**src/rtl/memory_arbiter.sv**
```systemverilog
// memory_arbiter
//   Arbitrates a single-port RAM between an instruction-fetch port and a
//   data port. Data requests win over fetches. A granted request holds the
//   RAM strobes until ramstate reports ACCESS, and then the block gives a
//   one-cycle hit pulse. If the request is dropped before ACCESS, the grant
//   is abandoned without a hit. If the RAM reports ERROR, or the wait passes
//   TIMEOUT cycles, the block locks into a sticky fault state that only RST
//   clears.
//
// Ports
//   CLK, RST            rising-edge clock, synchronous active-high reset
//   iREN, iaddr         fetch request and address
//   iload, ihit         registered fetched word, one-cycle fetch-done pulse
//   dREN, dWEN          data read / write requests (both high counts as a write)
//   daddr, dstore       data address and write data
//   dload, dhit         registered read word, one-cycle data-done pulse
//   ramREN, ramWEN      RAM strobes
//   ramaddr, ramstore   RAM address and write data
//   ramload, ramstate   RAM read data and status (FREE/BUSY/ACCESS/ERROR)
//   fault               sticky error flag
module memory_arbiter #(
  parameter int TIMEOUT = 255
) (
  input  logic        CLK,
  input  logic        RST,
  input  logic        iREN,
  input  logic [31:0] iaddr,
  output logic [31:0] iload,
  output logic        ihit,
  input  logic        dREN,
  input  logic        dWEN,
  input  logic [31:0] daddr,
  input  logic [31:0] dstore,
  output logic [31:0] dload,
  output logic        dhit,
  output logic        ramREN,
  output logic        ramWEN,
  output logic [31:0] ramaddr,
  output logic [31:0] ramstore,
  input  logic [31:0] ramload,
  input  logic [1:0]  ramstate,
  output logic        fault
);

  // state | meaning
  // IDLE  | no grant; ramstate ignored
  // IREQ  | fetch granted, strobing RAM until ACCESS
  // DREQ  | data access granted, strobing RAM until ACCESS
  // RESP  | one-cycle hit for the completed request
  // ERR   | RAM error or timeout; locked until RST
  typedef enum logic [2:0] {IDLE, IREQ, DREQ, RESP, ERR} state_t;

  localparam logic [1:0] RS_ACCESS = 2'b10;
  localparam logic [1:0] RS_ERROR  = 2'b11;
  localparam logic [7:0] TMO       = 8'(TIMEOUT);

  state_t     state, state_nxt;
  logic       resp_d;   // the grant in flight is a data request
  logic [7:0] wcnt;
  logic       access;
  logic       stall_fail;

  assign access     = (ramstate == RS_ACCESS);
  // Evaluated only after ACCESS and abort have been ruled out.
  assign stall_fail = (ramstate == RS_ERROR) || (wcnt == TMO);

  always_comb begin
    state_nxt = state;
    ramREN    = 1'b0;
    ramWEN    = 1'b0;
    ramaddr   = '0;
    ramstore  = '0;
    case (state)
      IDLE: begin
        if (dREN || dWEN)
          state_nxt = DREQ;
        else if (iREN)
          state_nxt = IREQ;
      end
      IREQ: begin
        ramREN  = 1'b1;
        ramaddr = iaddr;
        if (access)
          state_nxt = RESP;
        else if (!iREN)
          state_nxt = IDLE;
        else if (stall_fail)
          state_nxt = ERR;
      end
      DREQ: begin
        ramREN   = dREN & ~dWEN;
        ramWEN   = dWEN;
        ramaddr  = daddr;
        ramstore = dstore;
        if (access)
          state_nxt = RESP;
        else if (!dREN && !dWEN)
          state_nxt = IDLE;
        else if (stall_fail)
          state_nxt = ERR;
      end
      RESP:    state_nxt = IDLE;
      ERR:     state_nxt = ERR;
      default: state_nxt = IDLE;
    endcase
  end

  always_ff @(posedge CLK) begin
    if (RST) begin
      state  <= IDLE;
      resp_d <= 1'b0;
      wcnt   <= '0;
      iload  <= '0;
      dload  <= '0;
      fault  <= 1'b0;
    end else begin
      state <= state_nxt;
      // Latch which port is being granted so RESP knows which hit to raise.
      if (state == IDLE)
        resp_d <= dREN | dWEN;
      // Counter is held at zero outside the request states so every grant
      // starts from zero; it saturates instead of wrapping.
      if (state == IREQ || state == DREQ) begin
        if (!access && wcnt != 8'hFF)
          wcnt <= wcnt + 8'd1;
      end else begin
        wcnt <= '0;
      end
      if (state == IREQ && access)
        iload <= ramload;
      if (state == DREQ && access && dREN && !dWEN)
        dload <= ramload;
      if (state_nxt == ERR)
        fault <= 1'b1;
    end
  end

  assign ihit = (state == RESP) && !resp_d;
  assign dhit = (state == RESP) &&  resp_d;

endmodule

```
**config.mk**
```make
export PLATFORM = ihp-sg13g2
export DESIGN_NAME = memory_arbiter
export DESIGN_NICKNAME = d
export VERILOG_FILES = /design/src/rtl/memory_arbiter.sv
export SDC_FILE = /design/constraint.sdc
export NUM_CORES = 1
export LEC_CHECK = 0
export BUFFER_PORTS_ARGS = -buffer_cell sg13g2_buf_4
export CORE_MARGIN = 30
export CORE_UTILIZATION = 50
export CTS_CLUSTER_DIAMETER = 150
export CTS_CLUSTER_SIZE = 8
export DETAILED_ROUTE_END_ITERATION = 10
export PLACE_DENSITY_LB_ADDON = 0.15
export SLEW_MARGIN = 10
export SYNTH_ARGS = -nofsm -noshare
export SYNTH_HDL_FRONTEND = slang
export SYNTH_SLANG_ARGS = --single-unit
```
**constraint.sdc**
```tcl
create_clock -name CLK -period 1.8 [get_ports CLK]
set_input_delay 0.09 -clock CLK [delete_from_list [all_inputs] [get_ports CLK]]
set_output_delay 0.09 -clock CLK [all_outputs]
set_load 0.01 [all_outputs]
```
**ihp-sg13g2_excerpts/config.mk**
```make
# Excerpt of ihp-sg13g2/config.mk
# A value set with ?= is a default, which the design's own settings replace.
export DONT_USE_CELLS += \
sg13g2_lgcp_1 \
sg13g2_sighold \
sg13g2_slgcp_1 \
sg13g2_dfrbp_2
export MIN_ROUTING_LAYER    ?= Metal2
export MAX_ROUTING_LAYER    ?= Metal5
```
**ihp-sg13g2_excerpts/tech.lef**
```lef
# Excerpt of ihp-sg13g2/lef/sg13g2_tech.lef
LAYER Metal1
  TYPE ROUTING ;
  DIRECTION HORIZONTAL ;
  PITCH 0.42 ;
  WIDTH 0.16 ;
END Metal1
LAYER Metal2
  TYPE ROUTING ;
  DIRECTION VERTICAL ;
  PITCH 0.48 ;
  WIDTH 0.20 ;
END Metal2
LAYER Metal3
  TYPE ROUTING ;
  DIRECTION HORIZONTAL ;
  PITCH 0.42 ;
  WIDTH 0.20 ;
END Metal3
LAYER Metal4
  TYPE ROUTING ;
  DIRECTION VERTICAL ;
  PITCH 0.48 ;
  WIDTH 0.20 ;
END Metal4
LAYER Metal5
  TYPE ROUTING ;
  DIRECTION HORIZONTAL ;
  PITCH 0.42 ;
  WIDTH 0.20 ;
END Metal5
# Excerpt of ihp-sg13g2/lef/sg13g2_stdcell.lef
SITE CoreSite
  CLASS CORE ;
  SIZE 0.48 BY 3.78 ;
END CoreSite
```
**ihp-sg13g2_excerpts/setRC.tcl**
```tcl
# Excerpt of ihp-sg13g2/setRC.tcl
# kohm/um and pF/um, for estimates until the routed wires are extracted.
set_layer_rc -layer Metal2 -resistance 2.53519E-03 -capacitance 1.69121E-04
set_layer_rc -layer Metal3 -resistance 1.54329E-03 -capacitance 1.82832E-04
set_layer_rc -layer Metal4 -resistance 6.31424E-04 -capacitance 1.66454E-04
set_layer_rc -layer Metal5 -resistance 6.84051E-04 -capacitance 8.57431E-05
set_wire_rc -signal -resistance 2.07259E-03 -capacitance 1.73072E-04
set_wire_rc -clock -resistance 2.48603E-03 -capacitance 1.44812E-04
```
**ihp-sg13g2_excerpts/cells.lib**
```liberty
/* An excerpt, not the whole library; the values are those that the flow read. Cells: for some kinds
   of gate, the type with the most total area after synthesis of run 1. It also covers part of the
   worst setup path after synthesis of run 1. Some of that path's arcs have their delay table, with
   only the index points near the path's slews and loads. Other cells, attributes and tables are
   omitted. */
/* ihp-sg13g2/lib/sg13g2_stdcell_typ_1p20V_25C.lib */
library (sg13g2_stdcell_typ_1p20V_25C) {
  delay_model : table_lookup;
  capacitive_load_unit (1,pf);
  leakage_power_unit : "1pW";
  time_unit : "1ns";
  voltage_unit : "1V";
  input_threshold_pct_fall : 50;
  input_threshold_pct_rise : 50;
  nom_temperature : 25;
  nom_voltage : 1.2;
  output_threshold_pct_fall : 50;
  output_threshold_pct_rise : 50;
  slew_lower_threshold_pct_fall : 20;
  slew_lower_threshold_pct_rise : 20;
  slew_upper_threshold_pct_fall : 80;
  slew_upper_threshold_pct_rise : 80;
  operating_conditions (sg13g2_stdcell_typ_1p20V_25C) {
    process : 1;
    temperature : 25;
    voltage : 1.2;
  }
  lu_table_template (TIMING_DELAY_7x7ds1) {
    variable_1 : input_net_transition;
    variable_2 : total_output_net_capacitance;
  }
  cell (sg13g2_a21oi_2) {
    area : 14.5152;
    cell_leakage_power : 228.946;
    pin (Y) {
      direction : "output";
      function : "!((A1*A2)+B1)";
      max_capacitance : 0.6;
      timing () {
        related_pin : "A1";
        timing_sense : negative_unate;
        timing_type : combinational;
        cell_rise (TIMING_DELAY_7x7ds1) {
          index_1 ("0.0186, 0.0966, 0.174");
          index_2 ("0.001, 0.0468");
          values ( \
            "0.0426892, 0.17852", \
            "0.0672979, 0.210893", \
            "0.0802396, 0.238021" \
          );
        }
      }
    }
    pin (A1) {
      direction : "input";
      capacitance : 0.00581304;
    }
    pin (A2) {
      direction : "input";
      capacitance : 0.00608028;
    }
    pin (B1) {
      direction : "input";
      capacitance : 0.00564011;
    }
  }
  cell (sg13g2_and2_1) {
    area : 9.072;
    cell_leakage_power : 137.61;
    pin (X) {
      direction : "output";
      function : "(A*B)";
      max_capacitance : 0.3;
    }
    pin (A) {
      direction : "input";
      capacitance : 0.00254256;
    }
    pin (B) {
      direction : "input";
      capacitance : 0.00253612;
    }
  }
  cell (sg13g2_buf_8) {
    area : 23.5872;
    pin (X) {
      direction : "output";
      function : "A";
      max_capacitance : 2.4;
      timing () {
        related_pin : "A";
        timing_sense : positive_unate;
        timing_type : combinational;
        cell_rise (TIMING_DELAY_7x7ds1) {
          index_1 ("0.174, 0.3294");
          index_2 ("0.001, 0.1872");
          values ( \
            "0.118276, 0.194256", \
            "0.153844, 0.234287" \
          );
        }
      }
    }
    pin (A) {
      direction : "input";
      capacitance : 0.00856578;
    }
  }
  cell (sg13g2_dfrbpq_1) {
    area : 48.9888;
    cell_leakage_power : 510.516;
    pin (Q) {
      direction : "output";
      function : "IQ";
      max_capacitance : 0.3;
      timing () {
        related_pin : "CLK";
        timing_sense : non_unate;
        timing_type : rising_edge;
        cell_fall (TIMING_DELAY_7x7ds1) {
          index_1 ("0.0186, 0.0966");
          index_2 ("0.001, 0.0234, 0.039");
          values ( \
            "0.154285, 0.209118, 0.243731", \
            "0.191894, 0.246853, 0.281603" \
          );
        }
      }
    }
    pin (CLK) {
      direction : "input";
      capacitance : 0.00276968;
    }
    pin (D) {
      direction : "input";
      capacitance : 0.00141962;
    }
    pin (RESET_B) {
      direction : "input";
      capacitance : 0.00508666;
    }
    ff (IQ,IQN) {
      clear : "RESET_B'";
      clocked_on : "CLK";
      next_state : "D";
    }
  }
  cell (sg13g2_inv_1) {
    area : 5.4432;
    cell_leakage_power : 63.0032;
    pin (Y) {
      direction : "output";
      function : "!(A)";
      max_capacitance : 0.3;
    }
    pin (A) {
      direction : "input";
      capacitance : 0.00286745;
    }
  }
  cell (sg13g2_nand2_1) {
    area : 7.2576;
    cell_leakage_power : 81.2456;
    pin (Y) {
      direction : "output";
      function : "!(A*B)";
      max_capacitance : 0.3;
    }
    pin (A) {
      direction : "input";
      capacitance : 0.00288593;
    }
    pin (B) {
      direction : "input";
      capacitance : 0.00297812;
    }
  }
  cell (sg13g2_nand2_2) {
    area : 10.8864;
    pin (Y) {
      direction : "output";
      function : "!(A*B)";
      max_capacitance : 0.6;
      timing () {
        related_pin : "B";
        timing_sense : negative_unate;
        timing_type : combinational;
        cell_fall (TIMING_DELAY_7x7ds1) {
          index_1 ("0.0186, 0.0966, 0.174");
          index_2 ("0.001, 0.0468, 0.078");
          values ( \
            "0.0335398, 0.133185, 0.199677", \
            "0.0573555, 0.170153, 0.237361", \
            "0.0707263, 0.201703, 0.271956" \
          );
        }
      }
    }
    pin (A) {
      direction : "input";
      capacitance : 0.00559162;
    }
    pin (B) {
      direction : "input";
      capacitance : 0.00571313;
    }
  }
  cell (sg13g2_nand2b_1) {
    area : 9.072;
    pin (Y) {
      direction : "output";
      function : "!(!A_N*B)";
      max_capacitance : 0.3;
      timing () {
        related_pin : "A_N";
        timing_sense : positive_unate;
        timing_type : combinational;
        cell_fall (TIMING_DELAY_7x7ds1) {
          index_1 ("0.0186, 0.0966, 0.174");
          index_2 ("0.001, 0.0234");
          values ( \
            "0.0626503, 0.158686", \
            "0.0948581, 0.191487", \
            "0.11484, 0.211766" \
          );
        }
      }
    }
    pin (A_N) {
      direction : "input";
      capacitance : 0.00224218;
    }
    pin (B) {
      direction : "input";
      capacitance : 0.00302537;
    }
  }
  cell (sg13g2_nor4_2) {
    area : 21.7728;
    pin (Y) {
      direction : "output";
      function : "!(A+B+C+D)";
      max_capacitance : 0.6;
      timing () {
        related_pin : "B";
        timing_sense : negative_unate;
        timing_type : combinational;
        cell_rise (TIMING_DELAY_7x7ds1) {
          index_1 ("0.0186, 0.0966");
          index_2 ("0.001, 0.0468");
          values ( \
            "0.106402, 0.381209", \
            "0.131772, 0.407908" \
          );
        }
      }
    }
    pin (A) {
      direction : "input";
      capacitance : 0.00575888;
    }
    pin (B) {
      direction : "input";
      capacitance : 0.00571716;
    }
    pin (C) {
      direction : "input";
      capacitance : 0.00567206;
    }
    pin (D) {
      direction : "input";
      capacitance : 0.00553397;
    }
  }
}
```
Cells and area after synthesis of run 1, for the excerpt's cell types

Cells by type:

| cell                          | count | area (µm²) |
|---|---|---|
| dfrbpq_1                      | 77    | 3772.1 |
| nand2_1                       | 107   | 776.6 |
| a21oi_2                       | 30    | 435.5 |
| and2_1                        | 37    | 335.7 |
| nand2_2                       | 30    | 326.6 |
| inv_1                         | 35    | 190.5 |
| buf_8                         | 6     | 141.5 |
| nand2b_1                      | 4     | 36.3 |
| nor4_2                        | 1     | 21.8 |
| types not in the excerpt (25) | 166   | 1620.8 |
| total                         | 493   | 7657.3 |

Slew, load and delay along the worst setup path after synthesis of run 1

Ideal clock, no wire load.

Kind: reg2reg
Clock arrival at the launching flip-flop: 0.0000 ns

Arc by arc:

| cell     | timing arc | transitions  | input transition (ns) | load capacitance (pF) | arc delay (ns) |
|---|---|---|---|---|---|
| dfrbpq_1 | CLK -> Q   | rise -> fall | 0.0000                | 0.0058                | 0.1570 |
| nand2b_1 | A_N -> Y   | fall -> fall | 0.0281                | 0.0143                | 0.1237 |
| nor4_2   | B -> Y     | fall -> rise | 0.0954                | 0.0323                | 0.3202 |
| buf_8    | A -> X     | rise -> rise | 0.3270                | 0.0595                | 0.1785 |
| nand2_2  | B -> Y     | rise -> fall | 0.0547                | 0.0059                | 0.0558 |
| a21oi_2  | A1 -> Y    | fall -> rise | 0.0334                | 0.0014                | 0.0486 |

Data arrival time: 0.8838 ns
Required time: 1.6717 ns
Path slack: 0.7879 ns

==> results of run 1 <==
area by class of cell:
class,count,area [um2]
tie,77,559
fill,506,1890
sequential,77,3770
timing repair buffer,354,4820
clock inverter,3,16.3
multi-input combinational,342,3280
clock buffer,17,392
inverter,35,191
worst min-delay path: cells and delay by family:
kind                   cells  cell delay (ns)
AND/OR/NAND/NOR            2             0.08
AO/OA/AOI/OAI              1             0.07
buffers and inverters      1             0.06
synthesized netlist by cell type (3+ instances only):
cell,number
and3_1,3
nand2_2,30
nand3_1,3
buf_1,17
dfrbpq_1,77
o21ai_1,13
and2_1,37
buf_2,13
a21oi_1,39
buf_8,6
nand2_1,107
inv_1,35
nor3_1,3
a22oi_1,33
a21o_1,3
nor2_1,10
nor2b_1,5
nand4_1,5
a21oi_2,30
nand2b_1,4
worst max path at each step:
stage                   endpoint  slack, ns         from
CTS                 ramstore[25]       0.12     state[0]
finish              ramstore[30]       0.15     state[0]
global placement       iload[29]       0.48  ramstate[1]
floorplan              dload[18]       0.79     state[0]
detailed placement      dload[8]       0.42     state[2]
global route        ramstore[30]       0.02     state[0]
repair_timing:
item,4_1_cts,5_1_grt
hold buffers,34,0
endpoints found under the hold margin,66,0
endpoints found under the setup margin,0,8
resized for setup,0,1
power by group through the flow:
stage	clock, mW	sequential, mW	combinational (mW)
6_report	1.11	2.38	0.934
5_1_grt	1.18	2.38	0.998
4_1_cts	1.12	2.38	0.920
3_5_place_dp	0	2.40	0.867
3_3_place_gp	0	2.40	0.845
2_1_floorplan	0	2.40	0.335
per-layer routing:
layer / vias to the layer above / GRT usage
Metal2: 2330 / 0.315
Metal5: - / 0
Metal4: 7 / 0.00539
Metal1: 2426 / -
Metal3: 204 / 0.168
registers in the layout, summed over array words and instances (netlist names):
| name | cells |
|---|---|
| iload | 32 |
| state | 3 |
| resp_d | 1 |
| fault | 1 |
| dload | 32 |
| wcnt | 8 |
cell families after synthesis:
| family | after synthesis |
|---|---|
| xor gates and xnor gates | 2 |
| buffers and inverters | 73 |
| AOI/OAI and AO/OA | 118 |
| other | 1 |
| DFF | 77 |
| and+or+nand+nor | 221 |
| muxes | 1 |
through the flow:
stage	cell area [um2]	worst slack (ns)
floorplan	8210	0.788
global placement	12100	0.480
detailed placement	12100	0.415
CTS	13000	0.124
global route	13000	0.0158
finish	13000	0.151
==> impl_metrics.py, run 1 <==
metrics = {
    "run_status": {
        "status": "complete, but fails checks",
        "violations": "fanout limit",
    },
    "route": {
        "maxUsedRoutingLayer": "Metal5",
        "dr.pass1.iters": 4,
        "via_per_inst": 5.49,
        "wl_metal4_mm": 1.41,
        "wl_mm": 30.5,
        "postRouteAntennaNets": 0,
        "drc": 0,
        "first_iter_violations": 381,
        "route.metal3.wl_mm": 12.0,
        "wl_per_cell_um": 33.7,
        "via_count": 4967,
        "wl_metal2_mm": 17.1,
    },
    "hold_path": {
        "hp-class": "in -> reg",
        "hold_end": "state[0]",
        "hp-start": "iREN",
        "hold_depth": 4,
    },
    "layout": {
        "layout-drive-gt1-share": 0.390,
        "final_nets": 1039,
        "final_common_cell": "buf_4",
        "antenna_cells": 0,
        "final_cells": 905,
        "post-route-util": 0.873,
        "syn2layout_area_growth_pct": 70.1,
        "layout_common_cells": "268 x buf_4, 107 x nand2_1, 77 x dfrbpq_1, 77 x tiehi, 50 x buf_1",
    },
    "setup_path": {
        "slowest_delay_ns": 0.20,
        "required_ns": 1.71,
        "critical_path_class": "reg -> out",
        "reg2reg_slack_ns": 0.26,
        "crit_top_cell": "buf_1",
        "start_kind": "register",
        "reg2reg_depth": 6,
        "r2r-start": "state[2]",
        "cp.arrival_ns": 1.56,
        "path_buf_inv": 4,
        "r2r_end": "dload[10]",
        "worstSetupPathDepth": 7,
        "crit_slowest_cell": "dfrbpq_1",
        "crit_fanout": 8,
        "critPathCaptureType": "output pin",
        "crit_chain": "nand2b_1 -> nor2_2 -> buf_1 -> buf_2 -> buf_1 -> and2_1 -> buf_4",
        "cp_top_family": "buffers and inverters",
    },
    "cts": {
        "clk_latency_ns": 0.33,
        "cts-root-buf": "buf_4",
        "clkTransAtPathRegs_ns": 0.03,
        "cts_htree_levels": 4,
        "cts_tree": "done",
        "numCtsBuffers": 17,
        "postCtsSetupRepairBufs": 0,
        "clock_sinks": 77,
        "cts_buffer_depth": 2,
    },
    "power": {
        "pwr-share-seq": 0.538,
        "p_sw_mw": 0.885,
        "power.total_mw": 4.42,
        "leakage_nw": 253,
        "p_sw_frac": 0.200,
        "cellPowerDensity_mw_per_mm2": 339,
        "p_comb_frac": 0.211,
        "p_clk_frac": 0.250,
        "p_int_mw": 3.54,
        "ir_drop_uv": 10100,
    },
    "floorplanning": {
        "tap_cells": 0,
        "fp.dieW_um": 184,
        "die_area_mm2": 0.0338,
        "start_util": 0.513,
        "core_area_mm2": 0.0149,
        "num_rows": 32,
        "die_h_um": 184,
        "io_pins": 268,
    },
    "sta": {
        "tns_ns": 0,
        "period_share": 0.916,
        "hold_viol_final": 0,
        "fin_crit_ns": 1.65,
        "setup_viol": 0,
        "rsz0062_at_grt": "no",
        "fin_worst_hold_slack_ns": 0.0168,
        "drv_fanout": 1,
        "max_slew_margin": 0.831,
        "tightest_slew_ns": 0.424,
        "clock_skew_ns": 0.00557,
        "fmax_ghz": 0.606,
        "slew_violations": 0,
    },
    "synthesis": {
        "ys_seq_area_frac": 0.493,
        "syn_inst": 493,
        "yosysTopAreaCellShare": 0.493,
        "netlist_area_mm2": 0.00766,
        "synth_flop_cell": "dfrbpq_1",
        "synth-simple-area-share": 0.251,
        "synth-compound-area-share": 0.170,
        "synth_top_cell_by_area": "dfrbpq_1",
        "synth_seq_cells": 77,
        "ys_types": 34,
        "synth_comb_area_leader": "simple AND/OR/NAND/NOR gates",
        "yosysWarnings": 1,
        "syn_area_per_cell_um2": 15.5,
        "synthMuxAreaShare": 0.00237,
        "synth_xor_area_frac": 0.00379,
        "yosys-top-cells-area": "dfrbpq_1 49%, nand2_1 10%, a21oi_2 5.7%",
    },
    "run": {
        "cap_violations": 0,
    },
    "global_route": {
        "grtUsageTotal": 0.118,
        "grt_pass1_wl_mm": 42.7,
        "grt_pass1_vias": 4973,
        "grt_overflow": 0,
        "antenna_found_initial": 0,
        "grt_max_degree": 17,
    },
    "placement": {
        "place_inst": 851,
        "port_buffers": 267,
        "dp_hpwl_mm": 25.6,
        "place_congestion": 0.682,
    },
}
(Power assumes the default switching activity.)
==> run 2, diff against run 1 <==
--- a/config.mk
+++ b/config.mk
@@ -6,8 +6,9 @@
 export NUM_CORES = 1
 export LEC_CHECK = 0
 export BUFFER_PORTS_ARGS = -buffer_cell sg13g2_buf_4
+export CAP_MARGIN = 20
 export CORE_MARGIN = 30
-export CORE_UTILIZATION = 50
+export CORE_UTILIZATION = 45
 export CTS_CLUSTER_DIAMETER = 150
 export CTS_CLUSTER_SIZE = 8
 export DETAILED_ROUTE_END_ITERATION = 10
==> impl_metrics.py, run 2 (synthesized netlist as in run 1, its figures left out) <==
metrics = {
    "sta": {
        "drv_fanout": 1,
        "period_share": 0.911,
        "fin_crit_ns": 1.64,
        "hold_viol_final": 0,
        "setup_viol": 0,
        "tns_ns": 0,
        "fmax_ghz": 0.610,
        "rsz0062_at_grt": "no",
        "slew_violations": 0,
        "tightest_slew_ns": 0.286,
        "clock_skew_ns": 0.00849,
        "max_slew_margin": 0.886,
    },
    "layout": {
        "final_common_cell": "buf_4",
        "multi_input_area_mm2": 0.00328,
        "layout_common_cells": "269 x buf_4, 107 x nand2_1, 77 x dfrbpq_1, 77 x tiehi, 43 x buf_1",
        "finalInstanceArea_mm2": 0.0130,
        "antenna_cells": 0,
        "layout-drive-gt1-share": 0.396,
        "n_fill_cell": 718,
        "reg_top3": "dload: 32 flops, iload: 32 flops, wcnt: 8 flops",
        "ff_latch_area_mm2": 0.00377,
        "syn2layout_area_growth_pct": 70.3,
        "final_nets": 1037,
    },
    "floorplanning": {
        "start_util": 0.458,
        "die_h_um": 190,
        "tap_cells": 0,
        "fp.dieW_um": 190,
        "io_pins": 268,
        "core_area_mm2": 0.0167,
        "die_area_mm2": 0.0363,
        "num_rows": 34,
    },
    "cts": {
        "postCtsSetupRepairBufs": 0,
        "numCtsBuffers": 17,
        "cts-root-buf": "buf_4",
        "clk_latency_ns": 0.34,
        "cts_htree_levels": 4,
        "clkTransAtPathRegs_ns": 0.04,
        "cts_buffer_depth": 2,
        "cts_tree": "done",
        "clock_sinks": 77,
    },
    "setup_path": {
        "r2r-start": "state[1]",
        "reg2reg_slack_ns": 0.21,
        "r2r_end": "dload[11]",
        "required_ns": 1.71,
        "crit_fanout": 8,
        "reg2reg_depth": 6,
        "endpoint": "ramstore[15]",
        "startpoint": "state[1]",
        "start_kind": "register",
        "critical_path_class": "reg -> out",
        "critPathCaptureType": "output pin",
        "cp.arrival_ns": 1.55,
    },
    "run": {
        "cap_violations": 0,
    },
    "power": {
        "ir_drop_uv": 4490,
        "cellPowerDensity_mw_per_mm2": 340,
        "pwr-share-seq": 0.536,
        "p_sw_frac": 0.202,
        "p_sw_mw": 0.898,
        "p_comb_frac": 0.211,
        "power.total_mw": 4.44,
        "p_int_mw": 3.54,
        "leakage_nw": 352,
        "p_clk_frac": 0.253,
    },
    "global_route": {
        "antenna_found_initial": 0,
        "grt_pass1_wl_mm": 41.8,
        "grt_pass1_vias": 4858,
        "grt_max_degree": 17,
        "grt_overflow": 0,
        "grtUsageTotal": 0.108,
    },
    "placement": {
        "place_congestion": 0.641,
        "dpl_cell_area_mm2": 0.0121,
        "dp_hpwl_mm": 25.5,
        "port_buffers": 267,
    },
    "route": {
        "drc": 0,
        "postRouteAntennaNets": 0,
        "via_count": 4900,
        "via_per_inst": 5.43,
        "dr.pass1.iters": 5,
        "wl_mm": 29.6,
        "first_iter_violations": 331,
        "wl_per_cell_um": 32.7,
    },
    "run_status": {
        "status": "complete, but fails checks",
        "violations": "fanout limit",
    },
    "hold_path": {
        "hp-class": "in -> reg",
    },
}
-- run 2: cell types whose count changed in the layout (fill, tap and decap cells not counted) --
cell	previous run	this run
dlygate4sd3_1	34	35
and2_1	37	36
buf_1	50	43
and2_2	0	1
buf_2	3	6
buf_4	268	269
-- run 2: worst max-delay path: stages (launching register included) --
cell and delay, ns:
dfrbpq_1 0.24, nand2b_1 0.18, nor2_2 0.16, buf_1 0.19, buf_1 0.20, and2_1 0.14
buf_4 0.10
-- run 2: timing repair --
action / in CTS / in global routing
gates resized for setup: 0 / 4
endpoints found under the hold margin: 65 / 0
hold buffers: 35 / 0
endpoints found under the setup margin: 0 / 44
-- run 2: area by class of cell --
cell class	instances	share of cell area
clock buffers	17	0.0301
clock inverters	3	0.00125
inverters	35	0.0146
multi-input cells	342	0.252
flip-flops and latches	77	0.289
tie cells	77	0.0429
repair buffers	352	0.370
-- run 2: how the worst min path moves through the flow --
stage	from	endpoint	cells past startpoint
2_1_floorplan	ramload[0]	dload[0]	2
6_report	ramstate[1]	fault	4
3_5_place_dp	RST	dload[11]	2
4_1_cts	ramstate[1]	fault	4
5_1_grt	ramstate[1]	fault	4
3_3_place_gp	RST	dload[11]	2
-- run 2: metal layers --
layer   up-vias  global-route usage  wire length [um]  part of all wire
Metal3      183               0.158             12100              0.41
Metal4        2             0.00564              1230             0.042
Metal1     2427                   -                 -                 -
Metal2     2288               0.281             16200              0.55
Metal5        -                   0                 2          0.000068
-- run 2: power by group through the flow --
stage / Combinational [mW] / Clock [mW] / Sequential [mW]
finish: 0.934 / 1.12 / 2.38
detailed placement: 0.873 / 0 / 2.40
global route: 1.00 / 1.21 / 2.38
floorplan: 0.335 / 0 / 2.40
global placement: 0.857 / 0 / 2.40
CTS: 0.925 / 1.15 / 2.38
-- run 2: metrics by stage --
step / setup slack, ns / utilization / hold WS, ns / cells
2_1_floorplan: 0.788 / - / 0.189 / 569
5_1_grt: 0.0225 / 0.780 / 0.0499 / 903
6_report: 0.161 / 0.780 / 0.0578 / 903
3_5_place_dp: 0.445 / 0.721 / 0.252 / 848
3_3_place_gp: 0.486 / 0.721 / 0.248 / 848
4_1_cts: 0.0723 / 0.779 / 0.0429 / 903
